<file path="src/rtl/vga_timing_gen_if.sv">
// Pixel-source and DAC-side signals of the VGA timing generator.
// The generator drives the master modport; the pixel source / display side uses slave.
interface vga_timing_gen_if;
    logic [23:0] color_in;
    logic [9:0]  next_x;
    logic [9:0]  next_y;
    logic        vga_clk;
    logic        vga_hs;
    logic        vga_vs;
    logic        vga_blank_n;
    logic [7:0]  vga_r;
    logic [7:0]  vga_g;
    logic [7:0]  vga_b;
    logic        frame_start;

    modport master (
        input  color_in,
        output next_x, next_y, vga_clk, vga_hs, vga_vs, vga_blank_n,
        output vga_r, vga_g, vga_b, frame_start
    );

    modport slave (
        output color_in,
        input  next_x, next_y, vga_clk, vga_hs, vga_vs, vga_blank_n,
        input  vga_r, vga_g, vga_b, frame_start
    );
endinterface

</file>
<file path="src/rtl/vga_timing_gen.sv">
// VGA raster timing: pixel tick at clk_in/2, h/v counters, registered syncs, blanking and colour,
// plus combinational next-pixel lookahead for the colour source. Totals must fit in 10 bits.
module vga_timing_gen #(
    parameter int H_ACTIVE = 640,
    parameter int H_FP     = 16,
    parameter int H_SYNC   = 96,
    parameter int H_BP     = 48,
    parameter int V_ACTIVE = 480,
    parameter int V_FP     = 10,
    parameter int V_SYNC   = 2,
    parameter int V_BP     = 33
) (
    input  logic              clk_in,
    input  logic              reset_n,
    vga_timing_gen_if.master  vga
);

    localparam int H_TOTAL = H_ACTIVE + H_FP + H_SYNC + H_BP;
    localparam int V_TOTAL = V_ACTIVE + V_FP + V_SYNC + V_BP;

    localparam logic [9:0] H_ACT    = 10'(H_ACTIVE);
    localparam logic [9:0] H_ACT_M1 = 10'(H_ACTIVE - 1);
    localparam logic [9:0] H_LAST   = 10'(H_TOTAL - 1);
    localparam logic [9:0] HS_BEG   = 10'(H_ACTIVE + H_FP);
    localparam logic [9:0] HS_END   = 10'(H_ACTIVE + H_FP + H_SYNC - 1);
    localparam logic [9:0] V_ACT    = 10'(V_ACTIVE);
    localparam logic [9:0] V_LAST   = 10'(V_TOTAL - 1);
    localparam logic [9:0] VS_BEG   = 10'(V_ACTIVE + V_FP);
    localparam logic [9:0] VS_END   = 10'(V_ACTIVE + V_FP + V_SYNC - 1);

    logic        pix_tick_q;
    logic        vga_clk_q;
    logic [9:0]  h_cnt_q, h_cnt_d;
    logic [9:0]  v_cnt_q, v_cnt_d;
    logic        hs_q, hs_d;
    logic        vs_q, vs_d;
    logic        blank_n_q, blank_n_d;
    logic [23:0] rgb_q, rgb_d;
    logic        frame_start_q, frame_start_d;
    logic [9:0]  next_row;

    always_comb begin
        h_cnt_d = h_cnt_q;
        v_cnt_d = v_cnt_q;
        if (pix_tick_q) begin
            if (h_cnt_q == H_LAST) begin
                h_cnt_d = '0;
                v_cnt_d = (v_cnt_q == V_LAST) ? '0 : v_cnt_q + 10'd1;
            end else begin
                h_cnt_d = h_cnt_q + 10'd1;
            end
        end
    end

    // Registered outputs describe the pixel at the counters as they stand on the tick edge.
    always_comb begin
        blank_n_d     = (h_cnt_q < H_ACT) && (v_cnt_q < V_ACT);
        hs_d          = !((h_cnt_q >= HS_BEG) && (h_cnt_q <= HS_END));
        vs_d          = !((v_cnt_q >= VS_BEG) && (v_cnt_q <= VS_END));
        rgb_d         = blank_n_d ? vga.color_in : 24'h0;
        frame_start_d = pix_tick_q && (h_cnt_q == 10'd0) && (v_cnt_q == 10'd0);
    end

    always_ff @(posedge clk_in or negedge reset_n) begin
        if (!reset_n) begin
            pix_tick_q    <= 1'b0;
            vga_clk_q     <= 1'b0;
            h_cnt_q       <= '0;
            v_cnt_q       <= '0;
            hs_q          <= 1'b1;
            vs_q          <= 1'b1;
            blank_n_q     <= 1'b0;
            rgb_q         <= '0;
            frame_start_q <= 1'b0;
        end else begin
            pix_tick_q    <= ~pix_tick_q;
            vga_clk_q     <= ~pix_tick_q;
            h_cnt_q       <= h_cnt_d;
            v_cnt_q       <= v_cnt_d;
            frame_start_q <= frame_start_d;
            if (pix_tick_q) begin
                hs_q      <= hs_d;
                vs_q      <= vs_d;
                blank_n_q <= blank_n_d;
                rgb_q     <= rgb_d;
            end
        end
    end

    // Lookahead row follows the line wrap, and reads 0 whenever it falls in vertical blanking.
    always_comb begin
        if (h_cnt_q == H_LAST) begin
            next_row = (v_cnt_q == V_LAST) ? 10'd0 : v_cnt_q + 10'd1;
        end else begin
            next_row = v_cnt_q;
        end
    end

    assign vga.next_x      = (h_cnt_q < H_ACT_M1) ? h_cnt_q + 10'd1 : 10'd0;
    assign vga.next_y      = (next_row < V_ACT) ? next_row : 10'd0;
    assign vga.vga_clk     = vga_clk_q;
    assign vga.vga_hs      = hs_q;
    assign vga.vga_vs      = vs_q;
    assign vga.vga_blank_n = blank_n_q;
    assign vga.vga_r       = rgb_q[23:16];
    assign vga.vga_g       = rgb_q[15:8];
    assign vga.vga_b       = rgb_q[7:0];
    assign vga.frame_start = frame_start_q;

endmodule

</file>
<file path="src/flat_wrapper.sv">
// flat-port wrapper written by rule: the top's interface ports become plain ports
module vga_timing_gen_flat 
#(
    parameter int H_ACTIVE = 640,
    parameter int H_FP     = 16,
    parameter int H_SYNC   = 96,
    parameter int H_BP     = 48,
    parameter int V_ACTIVE = 480,
    parameter int V_FP     = 10,
    parameter int V_SYNC   = 2,
    parameter int V_BP     = 33
)
  (clk_in, reset_n, vga_color_in, vga_next_x, vga_next_y, vga_vga_clk, vga_vga_hs, vga_vga_vs, vga_vga_blank_n, vga_vga_r, vga_vga_g, vga_vga_b, vga_frame_start);
  vga_timing_gen_if vga_i ();
  input  logic clk_in;
  input  logic reset_n;
  input wire logic [$bits(vga_i.color_in)-1:0] vga_color_in;
  output wire logic [$bits(vga_i.next_x)-1:0] vga_next_x;
  output wire logic [$bits(vga_i.next_y)-1:0] vga_next_y;
  output wire logic [$bits(vga_i.vga_clk)-1:0] vga_vga_clk;
  output wire logic [$bits(vga_i.vga_hs)-1:0] vga_vga_hs;
  output wire logic [$bits(vga_i.vga_vs)-1:0] vga_vga_vs;
  output wire logic [$bits(vga_i.vga_blank_n)-1:0] vga_vga_blank_n;
  output wire logic [$bits(vga_i.vga_r)-1:0] vga_vga_r;
  output wire logic [$bits(vga_i.vga_g)-1:0] vga_vga_g;
  output wire logic [$bits(vga_i.vga_b)-1:0] vga_vga_b;
  output wire logic [$bits(vga_i.frame_start)-1:0] vga_frame_start;
  assign vga_i.color_in = vga_color_in;
  assign vga_next_x = vga_i.next_x;
  assign vga_next_y = vga_i.next_y;
  assign vga_vga_clk = vga_i.vga_clk;
  assign vga_vga_hs = vga_i.vga_hs;
  assign vga_vga_vs = vga_i.vga_vs;
  assign vga_vga_blank_n = vga_i.vga_blank_n;
  assign vga_vga_r = vga_i.vga_r;
  assign vga_vga_g = vga_i.vga_g;
  assign vga_vga_b = vga_i.vga_b;
  assign vga_frame_start = vga_i.frame_start;
  vga_timing_gen #(.H_ACTIVE(H_ACTIVE), .H_FP(H_FP), .H_SYNC(H_SYNC), .H_BP(H_BP), .V_ACTIVE(V_ACTIVE), .V_FP(V_FP), .V_SYNC(V_SYNC), .V_BP(V_BP)) u_core (.clk_in(clk_in), .reset_n(reset_n), .vga(vga_i));
endmodule
</file>
<file path="config.mk">
export PLATFORM = asap7
export DESIGN_NAME = vga_timing_gen_flat
export DESIGN_NICKNAME = d
export VERILOG_FILES = /design/src/rtl/vga_timing_gen_if.sv /design/src/rtl/vga_timing_gen.sv /design/src/flat_wrapper.sv
export SDC_FILE = /design/constraint.sdc
export NUM_CORES = 1
export LEC_CHECK = 0
export ABC_AREA = 1
export BUFFER_PORTS_ARGS = -buffer_cell BUFx2_ASAP7_75t_R
export CAP_MARGIN = 20
export CORE_MARGIN = 1
export CORE_UTILIZATION = 45
export CORNER = TC
export DETAILED_ROUTE_END_ITERATION = 8
export PLACE_DENSITY = 0.69
export SYNTH_ARGS = -nofsm -noshare
export SYNTH_HDL_FRONTEND = slang
export SYNTH_SLANG_ARGS = --single-unit
</file>
<file path="constraint.sdc">
# times in ps, capacitances in fF
create_clock -name clk_in -period 440 [get_ports clk_in]
set_clock_uncertainty 20 [all_clocks]
set_input_delay 88 -clock clk_in [delete_from_list [all_inputs] [get_ports clk_in]]
set_output_delay 88 -clock clk_in [all_outputs]
set_load 5 [all_outputs]
</file>
After elaboration in Yosys (flattened, before gate mapping)
Cells that the tools add are included.
Widths: inputs -> output; s select.

cells by class
  add/subtract/negate cells = 2
  order comparisons = 8
  eq/ne operators = 2
  bitwise operators = 1
  reductions and logical operators = 9
  mux-type cells = 6

operators with widths
  operator               count
  $mux 10                5
  $mux 24                1
  $add 10x1->10 const B  2
  $eq 10x10->1 const B   2
  $logic_not 10->1       2
  $lt 10x10->1 const B   2
  $lt 10x9->1 const B    2
  $ge 10x10->1 const B   1
  $ge 10x9->1 const B    1
  $le 10x10->1 const B   1
  $le 10x9->1 const B    1
  $logic_and 1x1->1      5
  $logic_not 1->1        2
  $not 1->1              1

storage, ports and cells
  logic and storage cells = 36
  output and inout bits = 49
  register bits after elaboration = 49
  bits of input ports = 26

Longest topological paths before layout
Gate-level depths: netlist (run 1).

  depth in word-level cells = 5
  gate-level depth with buffers = 10
  mapped depth without buffers = 9

Worst setup path before layout (run 1)
OpenSTA, ideal clock, no wires.

  kind = reg2out
  start point = register u_core.h_cnt_q[0]
  end point = output vga_next_y[0]
  stages on the path, launching flop included = 9
  data required time = 332.0 ps
  slack = 27.5 ps
  path buffers = 0
  data arrival time = 304.5 ps
  cell sequence = DFFASRHQNx1 NOR2x2 NAND2x2 INVx4 NAND3x2 OAI21x1 NAND3x1 OAI21x1 NOR2x1

on the way
  word-level cells in the longest chain between the ends = 4

ends and longest elaborated chain
  item                      RTL line               text
  start: declaration        vga_timing_gen.sv:33   logic [9:0] h_cnt_q, h_cnt_d;
  start signal: assignment  vga_timing_gen.sv:78   h_cnt_q <= h_cnt_d;
  $eq 10x10->1 *            vga_timing_gen.sv:92   if (h_cnt_q == H_LAST) begin
  $mux 10 *                 vga_timing_gen.sv:92
  $lt 10x9->1               vga_timing_gen.sv:100  assign vga.next_y = (next_row < V_ACT) ? next_row : 10'd0;
  $mux 10 *                 vga_timing_gen.sv:100
  end: declaration          flat_wrapper.sv:19     output wire logic [$bits(vga_i.next_y)-1:0] vga_next_y;

Mark *: on every way between the ends. The rest lies on a longest branch, timed or not.

Final worst setup path (run 1)
  start point = register u_core.h_cnt_q[0]
  end point = output vga_next_y[4]

Same word-level chain as after synthesis.

==> results of run 1 <==
[layer usage]
metal	GRT usage	vias up	routed length, um
M3	0.145	187	378
M2	0.192	1690	341
M4	0.0250	30	113
M1	-	1242	-
M5	0.0156	0	19
M6	0	0	0
M7	0	-	0
[path summary, 6_finish.rpt]
check	from	slack [ps]	end	depth (start not counted)
worst min register to register	u_core.vga.vga_vs$_DFFE_PN1P_	38	u_core.vga.vga_vs$_DFFE_PN1P_	1
worst max register to register	u_core.h_cnt_q[9]$_DFFE_PN0P_	97	u_core.rgb_q[10]$_DFFE_PN0P_	7
max in group asynchronous	reset_n	275	u_core.rgb_q[7]$_DFFE_PN0P_	2
min in group asynchronous	reset_n	27	u_core.rgb_q[19]$_DFFE_PN0P_	1
worst max-delay path	u_core.h_cnt_q[0]$_DFFE_PN0P_	-14	vga_next_y[4]	9
worst min-delay path	vga_color_in[13]	20	u_core.rgb_q[13]$_DFFE_PN0P_	2
[area by class of cell]
class,instances,area (sq um)
Sequential cell,49,18.6
Timing Repair Buffer,117,9.52
Tap cell,70,2.04
Inverter,55,2.46
Clock inverter,2,0.160
Fill cell,529,35.3
Tie cell,50,2.19
Clock buffer,6,0.539
Multi-Input combinational cell,189,21.1
[cell families after synthesis]
kind of cell	after synthesis
AND/OR/NAND/NOR	111
buffers and inverters	70
AO/OA/AOI/OAI	64
flip-flops	49
XOR/XNOR	14
other	2
[registers in the layout (all words and copies together) (netlist names)]
signal / cells
u_core.vga.vga_hs: 1
u_core.vga.vga_blank_n: 1
u_core.vga.frame_start: 1
u_core.vga.vga_vs: 1
u_core.v_cnt_q: 10
u_core.rgb_q: 24
u_core.pix_tick_q: 1
u_core.h_cnt_q: 10
[power by group]
group          total, mW  internal, mW  switching [mW]
clock             0.0648        0.0214          0.0434
combinational     0.0244       0.00822          0.0162
sequential        0.0952        0.0943        0.000902
total              0.184         0.124          0.0605
[synthesized netlist by cell type (2+ instances only)]
library cell | instances | area share
AOI21x1 | 12 | 0.032
AND3x1 | 8 | 0.016
AND2x2 | 12 | 0.024
NAND2x1 | 20 | 0.041
AOI22x1 | 2 | 0.0068
OAI21x1 | 6 | 0.016
INVx1 | 53 | 0.054
NOR2x2 | 5 | 0.017
OAI22x1 | 3 | 0.010
AO22x1 | 24 | 0.073
BUFx3 | 3 | 0.0061
XOR2x2 | 13 | 0.048
DFFASRHQNx1 | 49 | 0.43
AO21x1 | 14 | 0.028
AND4x1 | 3 | 0.0071
NAND3x1 | 5 | 0.019
AND5x1 | 2 | 0.0054
NOR2x1 | 49 | 0.099
OA21x2 | 3 | 0.0071
NAND2x2 | 3 | 0.010
BUFx2 | 12 | 0.020
[worst max-delay path: cells and delay by family (launching register included)]
| kind | cells | cell delay [ps] |
|---|---|---|
| xor gates and xnor gates | 1 | 37 |
| buffers and inverters | 3 | 70 |
| DFF | 1 | 79 |
| and+or+nand+nor | 5 | 99 |
[what timing repair did]
action	CTS	global route
gates cloned	0	0
setup buffers	20	8
hold endpoints to repair	0	0
gates resized for setup	21	3
pin swaps	15	10
setup endpoints to repair	17	18
==> results by group, run 1 <==
Status
  • Status: complete, but fails checks
  • Violated checks: setup timing

STA
  • Worst-Margin Slew: approximately 140 ps
  • Final worst path period share: 1.03
  • Hold_ws: approximately 20 ps
  • Final min period: roughly 450 ps
  • Final Hold Fails: 0
  • Worst setup margin: -13.6 ps
  • Fin Setup TNS: -117 ps
  • Maximum clock frequency: around 2200 MHz
  • Relative slew slack: 0.548
  • RSZ-0062 raised after global routing: yes
  • Slew Viols, Final: 0
  • Setup-failing EPs final: 9

Synth
  • Main combinational cell family by area after synthesis: simple AND/OR/NAND/NOR gates
  • Syn. warnings: 1
  • Netlist cell types: 30
  • Most used flip-flop cell after synthesis: DFFASRHQNx1
  • Synth async-reset ratio: 1.00
  • Synth Area per Inst: between 0.1 and 0.15 sq um
  • Post-synthesis compound-gate area fraction: 0.174
  • Register area share after synthesis: 0.431
  • Simple-gate area share of the yosys netlist: 0.257
  • Register bit total from synthesis: 49
  • Post-synthesis xor/xnor area fraction: 0.0521
  • Synthesized-area fraction occupied by adder cells: 0
  • Post-Syn Instances: 310
  • Synthesized area: between 40 and 50 sq um

Worst setup path
  • Slowest Stage Delay on Critical Path: roughly 80 ps
  • CP Data Required Time: 332 ps
  • Crit-path cells: NOR2x2 -> NAND2x2 -> INVx4 -> NAND3x2 -> BUFx3 -> NOR2x1 -> XOR2x2 -> NOR2x1 -> BUFx3
  • CP Capture Type: output pin
  • WP data arrival: 346 ps
  • CP Max Fanout: 5
  • Worst setup SP type: flip-flop
  • Crit path kind: reg -> out
  • Critical path's slowest cell: DFFASRHQNx1

Route
  • Routed wire per std cell: roughly 1.6 um
  • 1st-iter DRT viols: 49
  • First-pass DRT Iterations: 3
  • Post-route DRC: 0
  • Total wire length: between 800 and 900 um
  • Routed vias/inst: ~6
  • ANT nets after route: 0
  • Routed vias: about 3.1k

Placed design
  • Post-DP HPWL: around 630 um
  • Area after DPL: 52.8 sq um
  • GPL Wtd Cong: approximately 0.53
  • Placed insts: 502
  • # port buffers: 73
  • Post-Place Worst Slack: between 10 and 15 ps

Global route
  • Tot GR Track Use: 0.0767
  • Largest net degree at the start of global routing: 37
  • Gr ovfl total: 0
  • First-pass GRT wire length: around 1400 um
  • Number of global-route vias before repair: 2,919

CTS
  • H-tree Lvls: 2
  • Clk root buf: BUFx2
  • Hold_buf cts: 0
  • Sink Count: approximately 50
  • CTS tree: done
  • Worst skew pair latency: around 58 ps
  • CTS max path bufs: 2
  • Clock transition at path regs: 46 ps
  • CTS buffer count: 5

Power and ir drop
  • Leakage: 49.9 nW
  • Total power: between 0.15 and 0.2 mW
  • Peak supply drop: about 0.0012 V
  • PD cells: between 3000 and 4000 nW/um^2

Floorplan
  • Chip height: ~12 um
  • Num ports: between 70 and 80
  • Core ar.: roughly 90 sq um
  • Die Wd: about 12 um
  • Row count: 35
  • Starting density of the core: 0.469
  • Die area: roughly 140 sq um

Cells and area
  • ANT cells: 0
  • Layout Nets: ~490
  • Fin util: 0.616
  • Layout cell share with drive strength beyond 1: 0.363
  • Non-Filler Instances: 538
  • Commonest non-fill, non-tap cell in the layout: BUFx2
  • Design area: about 57 sq um
  • Most frequent cells in the layout: 62 x BUFx2, 58 x BUFx3, 53 x INVx1
  • Area grow syn2layout: 31.3%

Worst hold path
  • Worst Hold Class: in -> reg

Flow run
  • MaxCap Viol Count: 0
No activity file was read; power rests on OpenSTA's default activity.
==> run 2: changes to the inputs <==
Settings changed: CORE_ASPECT_RATIO set to 1.4, PLACE_DENSITY 0.69 to 0.72.
==> run 2 against run 1 <==
Compared with the run above: the flow still finishes with violations (setup timing); sequential share of layout area is 0.70 points lower; hold slack better by 3.8 ps; combinational power barely moved; final area is 2.2% higher; first-iteration DRC count fell by 35%; fmax decreased by 0.88%; die area up 0.40%; clock-buffer cell count unchanged.
==> results by group, run 2 (synthesized netlist as in run 1, its figures left out) <==
Status
  • Status: complete, but fails checks (unchanged)
  • Violated checks: setup timing (unchanged)

STA
  • Final worst path period share: 1.04 (was 1.03)
  • RSZ-0062 raised after global routing: yes (unchanged)
  • Maximum clock frequency: 2190 MHz (was 2200 MHz)
  • Final Hold Fails: 0 (unchanged)
  • Worst setup margin: -17.7 ps (was -13.6 ps)
  • Worst-Margin Slew: 163 ps (was 145 ps)
  • Slew Viols, Final: 0 (unchanged)
  • Fin Setup TNS: -148 ps (was -117 ps)
  • Relative slew slack: 0.491 (was 0.548)
  • Final min period: 458 ps (was 454 ps)
  • Setup-failing EPs final: 16 (was 9)

Route
  • M3 routed WL: 502 um (was 378 um)
  • Post-route DRC: 0 (unchanged)
  • Routed wire per std cell: 1.64 um (was 1.58 um)
  • M2 WL: 315 um (was 341 um)
  • M4 Wirelength: 61 um (was 113 um)
  • Routed vias: 3,282 (was 3,149)
  • Routed vias/inst: 5.86 (was 5.85)
  • First-pass DRT Iterations: 3 (unchanged)
  • Total wire length: 917 um (was 852 um)
  • 1st-iter DRT viols: 32 (was 49)
  • ANT nets after route: 0 (unchanged)

Placed design
  • Post-DP HPWL: 671 um (was 634 um)
  • GPL Wtd Cong: 0.504 (was 0.529)
  • # port buffers: 73 (unchanged)

Worst setup path
  • CP Data Required Time: 332 ps (about the same)
  • WP data arrival: 350 ps (was 346 ps)
  • Slowest Stage Delay on Critical Path: 75 ps (was 79 ps)
  • Critical path's slowest cell: DFFASRHQNx1 (unchanged)
  • Worst setup SP type: flip-flop (unchanged)
  • CP Max Fanout: 7 (was 5)
  • CP Capture Type: output pin (unchanged)
  • Crit-path cells: BUFx3 -> NOR2x1 -> NAND3x1 -> XOR2x2 -> OAI21x1 -> NAND2x1 -> OAI21x1 -> BUFx6f -> NOR2x1 -> BUFx3 (was NOR2x2 -> NAND2x2 -> INVx4 -> NAND3x2 -> BUFx3 -> NOR2x1 -> XOR2x2 -> NOR2x1 -> BUFx3)
  • Top delay family on crit path: buffers and inverters (was simple AND/OR/NAND/NOR gates)
  • Crit path kind: reg -> out (unchanged)
  • Worst Path Buf+Inv: 3 (unchanged)

Floorplan
  • Starting density of the core: 0.463 (was 0.469)
  • Core ar.: 93.1 sq um (was 91.9 sq um)
  • Row count: 42 (was 35)
  • Num ports: 75 (unchanged)
  • Die Wd: 10.3 um (was 11.8 um)
  • Chip height: 13.6 um (was 11.8 um)
  • Die area: 139 sq um (about the same)

Global route
  • First-pass GRT wire length: 1460 um (was 1400 um)
  • Tot GR Track Use: 0.0815 (was 0.0767)
  • Number of global-route vias before repair: 3,051 (was 2,919)
  • Gr ovfl total: 0 (unchanged)
  • Largest net degree at the start of global routing: 35 (was 37)

Cells and area
  • ANT cells: 0 (unchanged)
  • Layout Nets: 501 (was 493)
  • Area grow syn2layout: 34.1% (was 31.3%)
  • Most flop-heavy register: u_core.rgb_q (unchanged)
  • Most frequent cells in the layout: 69 x BUFx3, 55 x BUFx2, 53 x INVx1 (was 62 x BUFx2, 58 x BUFx3, 53 x INVx1)
  • Largest registers: u_core.rgb_q x24, u_core.h_cnt_q x10, u_core.v_cnt_q x10 (unchanged)
  • Commonest non-fill, non-tap cell in the layout: BUFx3 (was BUFx2)
  • Area of the multi-input gates: 21.0 sq um (was 21.1 sq um)
  • Number of flip-flops in the largest register: 24 (unchanged)
  • FF/Latch Area: 18.6 sq um (unchanged)
  • Layout cell share with drive strength beyond 1: 0.374 (was 0.363)
  • Filler cell count: 482 (was 529)
  • Fin util: 0.621 (was 0.616)

CTS
  • H-tree Lvls: 2 (unchanged)
  • Sink Count: 49 (unchanged)
  • Hold_buf cts: 0 (unchanged)
  • Clock transition at path regs: 30 ps (was 46 ps)
  • CTS buffer count: 5 (unchanged)
  • CTS tree: done (unchanged)
  • Worst skew pair latency: 60 ps (was 58 ps)
  • Clk root buf: BUFx4 (was BUFx2)
  • CTS max path bufs: 2 (unchanged)

Worst hold path
  • Worst Hold Class: in -> reg (unchanged)

Power and ir drop
  • Leakage: 51.7 nW (was 49.9 nW)
  • Peak supply drop: 0.00152 V (was 0.00115 V)
  • PD cells: 3430 nW/um^2 (was 3260 nW/um^2)

Flow run
  • MaxCap Viol Count: 0 (unchanged)
==> run 2: changes by cell type in the layout (fill, tap and decap cells not counted) <==
cell / change
BUFx2: -7
BUFx10: +1
AND2x2: +1
BUFx6f: -1
BUFx8: -1
INVx6: +1
BUFx3: +11
AND2x4: -1
INVx3: -1
BUFx4: +5
==> run 2: path summary, 6_finish.rpt <==
kind	start	endpoint	slack (ps)	cells after the start
max	u_core.v_cnt_q[4]$_DFFE_PN0P_	vga_next_y[2]	-18	10
min	vga_color_in[4]	u_core.rgb_q[4]$_DFFE_PN0P_	24	2
max reg2reg	u_core.h_cnt_q[9]$_DFFE_PN0P_	u_core.rgb_q[8]$_DFFE_PN0P_	100	7
min reg2reg	u_core.vga.vga_vs$_DFFE_PN1P_	u_core.vga.vga_vs$_DFFE_PN1P_	40	1
max in group asynchronous	reset_n	u_core.rgb_q[21]$_DFFE_PN0P_	272	2
min in group asynchronous	reset_n	u_core.v_cnt_q[4]$_DFFE_PN0P_	31	1
==> run 2: final cells by class <==
class	instances	share of cell area
well taps	84	0.0424
repair buffers	125	0.176
inverters	55	0.0426
multi-input cells	189	0.364
flip-flops and latches	49	0.321
clock buffers	6	0.0124
clock inverters	2	0.00353
tie cells	50	0.0378
==> run 2: routing by layer <==
| layer | GRT usage | vias to the layer above | part of all wire |
|---|---|---|---|
| M7 | 0 | - | 0 |
| M6 | 0 | 0 | 0 |
| M5 | 0.0256 | 0 | 0.040 |
| M4 | 0.0199 | 44 | 0.067 |
| M3 | 0.185 | 170 | 0.55 |
| M2 | 0.164 | 1809 | 0.34 |
| M1 | - | 1259 | - |
==> run 2: metrics by stage <==
stage | std cells | hold WS [ps] | total power, mW | setup WS, ps | instance area [sq um]
6_report | 560 | 23.9 | 0.198 | -17.7 | 57.8
4_1_cts | 549 | 22.9 | 0.200 | -17.4 | 56.8
2_1_floorplan | 358 | 31.9 | 0.112 | 27.5 | 45.2
3_3_place_gp | 515 | 39.9 | 0.123 | 13.4 | 53.1
5_1_grt | 560 | 20.5 | 0.205 | -32.4 | 57.8
3_5_place_dp | 515 | 40.7 | 0.123 | 6.07 | 53.1
==> run 2: what timing repair did <==
action | CTS | global route
setup buffers | 26 | 11
pin swaps | 9 | 10
endpoints found under the setup margin | 17 | 18
resized for setup | 19 | 3
==> run 2: power breakdown <==
group	internal (mW)	leakage, nW	total (mW)	switching (mW)
Clock	0.0330	1.16	0.0784	0.0454
Sequential	0.0947	8.26	0.0957	0.000909
Combinational	0.00821	42.3	0.0243	0.0161
Total	0.136	51.7	0.198	0.0624
==> run 3: changes to the inputs <==
Settings changed: CTS_BUF_LIST set to BUFx16f_ASAP7_75t_R.
==> run 3 against run 2 <==
Compared with the run above: fmax is 4.0% higher; critical path type unchanged; non-clock buffer count is 12 lower; critical path depth stayed put; core utilization is 0.31 points lower; the run still ends with setup timing unresolved; final cell count is 2.1% lower; sequential power is 1% higher; global-route usage is 0.18 points lower; die area stayed put; flip-flop and latch count stayed put; routed wire length is 2.3% lower; worst setup slack better by 17 ps; total power is 30% higher.
==> results by group, run 3 (synthesized netlist as in run 1, its figures left out) <==
Status
  • Status: complete, but fails checks (unchanged)
  • Violated checks: setup timing (unchanged)

Worst setup path
  • R2r endpoint: u_core.rgb_q[8]$_DFFE_PN0P_ (unchanged)
  • Crit path kind: reg -> out (unchanged)
  • Worst R2R Setup Slack: 103 ps (was 100 ps)
  • CP Data Required Time: 332 ps (about the same)
  • WP data arrival: 332 ps (was 350 ps)
  • CP Max Fanout: 9 (was 7)
  • R2R depth: 7 (unchanged)
  • Crit path capture: vga_next_y[2] (unchanged)
  • Worst setup SP type: flip-flop (unchanged)
  • CP Capture Type: output pin (unchanged)
  • Crit path launch: u_core.h_cnt_q[6]$_DFFE_PN0P_ (was u_core.v_cnt_q[4]$_DFFE_PN0P_)
  • RR Startpoint: u_core.h_cnt_q[9]$_DFFE_PN0P_ (unchanged)

STA
  • Maximum clock frequency: 2270 MHz (was 2190 MHz)
  • RSZ-0062 raised after global routing: yes (unchanged)
  • Hold_ws: 40.8 ps (was 23.9 ps)
  • Final worst path period share: 1.00 (was 1.04)
  • Worst-Margin Slew: 163 ps (about the same)
  • Worst setup margin: -0.222 ps (was -17.7 ps)
  • Relative slew slack: 0.491 (about the same)
  • Setup-failing EPs final: 1 (was 16)
  • Slew Viols, Final: 0 (unchanged)
  • Final Hold Fails: 0 (unchanged)
  • Final min period: 440 ps (was 458 ps)

Route
  • Routed vias: 3,208 (was 3,282)
  • First-pass DRT Iterations: 3 (unchanged)
  • Routed vias/inst: 5.85 (was 5.86)
  • Post-route DRC: 0 (unchanged)
  • ANT nets after route: 0 (unchanged)
  • Routed wire per std cell: 1.64 um (about the same)
  • Total wire length: 896 um (was 917 um)
  • 1st-iter DRT viols: 36 (was 32)

Global route
  • Number of global-route vias before repair: 3,001 (was 3,051)
  • Gr ovfl total: 0 (unchanged)
  • Tot GR Track Use: 0.0797 (was 0.0815)
  • Largest net degree at the start of global routing: 35 (unchanged)
  • First-pass GRT wire length: 1430 um (was 1460 um)

Cells and area
  • Filler cell count: 478 (was 482)
  • Largest registers: u_core.rgb_q x24, u_core.h_cnt_q x10, u_core.v_cnt_q x10 (unchanged)
  • Layout cell share with drive strength beyond 1: 0.356 (was 0.374)
  • FF/Latch Area: 18.6 sq um (unchanged)
  • ANT cells: 0 (unchanged)
  • Most frequent cells in the layout: 64 x BUFx2, 53 x INVx1, 49 x DFFASRHQNx1, 49 x TIEHIx1 (was 69 x BUFx3, 55 x BUFx2, 53 x INVx1)
  • Layout Nets: 489 (was 501)
  • Commonest non-fill, non-tap cell in the layout: BUFx2 (was BUFx3)
  • Design area: 57.5 sq um (was 57.8 sq um)
  • Fin util: 0.618 (was 0.621)
  • Area grow syn2layout: 33.5% (was 34.1%)
  • Non-Filler Instances: 548 (was 560)
  • Area of the multi-input gates: 21.0 sq um (about the same)
  • Most flop-heavy register: u_core.rgb_q (unchanged)
  • Number of flip-flops in the largest register: 24 (unchanged)

CTS
  • Sink Count: 49 (unchanged)
  • Clock transition at path regs: 12 ps (was 30 ps)
  • H-tree Lvls: 2 (unchanged)
  • Worst skew pair latency: 42 ps (was 60 ps)
  • CTS max path bufs: 2 (unchanged)
  • CTS buffer count: 5 (unchanged)
  • Clk root buf: BUFx16f (was BUFx4)
  • CTS tree: done (unchanged)
  • Hold_buf cts: 0 (unchanged)

Worst hold path
  • Hold wc startpoint: u_core.vga.vga_hs$_DFFE_PN1P_ (was vga_color_in[4])
  • Worst Hold Class: reg -> reg (was in -> reg)

Power and ir drop
  • Leakage: 50.2 nW (was 51.7 nW)
  • Combinational share of power: 0.095 (was 0.123)
  • Proportion of power drawn by the clock network: 0.528 (was 0.395)
  • Seq pwr share: 0.377 (was 0.482)
  • Cell Int Power: 0.186 mW (was 0.136 mW)
  • Peak supply drop: 0.00322 V (was 0.00152 V)
  • Total power: 0.257 mW (was 0.198 mW)
  • Switching power: 0.0707 mW (was 0.0624 mW)
  • PD cells: 4470 nW/um^2 (was 3430 nW/um^2)
  • Switching share of total power: 0.275 (was 0.315)

Floorplan
  • Core ar.: 93.1 sq um (unchanged)
  • Die Wd: 10.3 um (unchanged)
  • Num ports: 75 (unchanged)
  • Row count: 42 (unchanged)
  • Die area: 139 sq um (unchanged)
  • Chip height: 13.6 um (unchanged)
  • Starting density of the core: 0.463 (unchanged)

Placed design
  • GPL Wtd Cong: 0.504 (unchanged)
  • Post-DP HPWL: 671 um (unchanged)
  • # port buffers: 73 (unchanged)
  • Placed insts: 515 (unchanged)
  • Area after DPL: 53.1 sq um (unchanged)

Flow run
  • MaxCap Viol Count: 0 (unchanged)
==> run 3: changes by cell type in the layout (fill, tap and decap cells not counted) <==
| cell | before | now |
|---|---|---|
| INVx2 | 1 | 2 |
| BUFx10 | 1 | 0 |
| BUFx4 | 5 | 0 |
| BUFx3 | 69 | 48 |
| NAND2x1 | 18 | 19 |
| BUFx16f | 0 | 5 |
| BUFx2 | 55 | 64 |
| NAND2x2 | 5 | 4 |
==> run 3: worst min path at each step <==
stage / end / slack, ps / depth (start not counted)
after floorplan: u_core.pix_tick_q$_DFF_PN0_ / 32 / 0
after global placement: u_core.vga.vga_vs$_DFFE_PN1P_ / 40 / 1
after detailed placement: u_core.vga.vga_vs$_DFFE_PN1P_ / 41 / 1
after CTS: u_core.vga.vga_vs$_DFFE_PN1P_ / 41 / 1
after global routing: u_core.vga.vga_vs$_DFFE_PN1P_ / 44 / 1
final: u_core.vga.vga_hs$_DFFE_PN1P_ / 41 / 1
==> run 3: area by class of cell <==
class                      count  area share
clock inverter                 3     0.00456
timing repair buffer         113       0.157
clock buffer                   5      0.0279
multi-input combinational    189       0.364
sequential                    49       0.323
tap                           84      0.0426
inverter                      55      0.0428
tie                           50      0.0380
==> run 3: power by group through the flow <==
stage / clock, mW / sequential (mW) / combinational [mW]
2_1_floorplan: 0 / 0.0986 / 0.0138
3_3_place_gp: 0 / 0.0986 / 0.0242
3_5_place_dp: 0 / 0.0987 / 0.0243
4_1_cts: 0.137 / 0.0969 / 0.0244
5_1_grt: 0.142 / 0.0969 / 0.0258
6_report: 0.136 / 0.0969 / 0.0243
==> run 3: critical path, stage by stage, from the launching register on <==
cell         delay (ps)
DFFASRHQNx1          71
AND2x2               33
NAND2x1              25
NOR2x1               23
AOI21x1              17
NOR2x1               20
NAND2x1              20
OAI21x1              14
BUFx6f               26
NOR2x1               13
BUFx3                24
==> run 3: routing by layer <==
layer / track usage / wire length, um
M2: 0.162 / 311
M3: 0.178 / 474
M4: 0.0202 / 70
M5: 0.0260 / 39
M6: 0 / 0
M7: 0 / 0
==> run 3: per-stage QoR <==
step	setup WS, ps	TNS (ps)
floorplan	27.5	0
global placement	13.4	0
detailed placement	6.07	0
CTS	0.0655	0
global route	-14.2	-117
finish	-0.222	-0.222
==> run 3: timing repair <==
action / CTS / global route
gates resized for setup: 5 / 7
endpoints found under the setup margin: 16 / 16
pin swaps: 5 / 5
setup buffers: 18 / 7
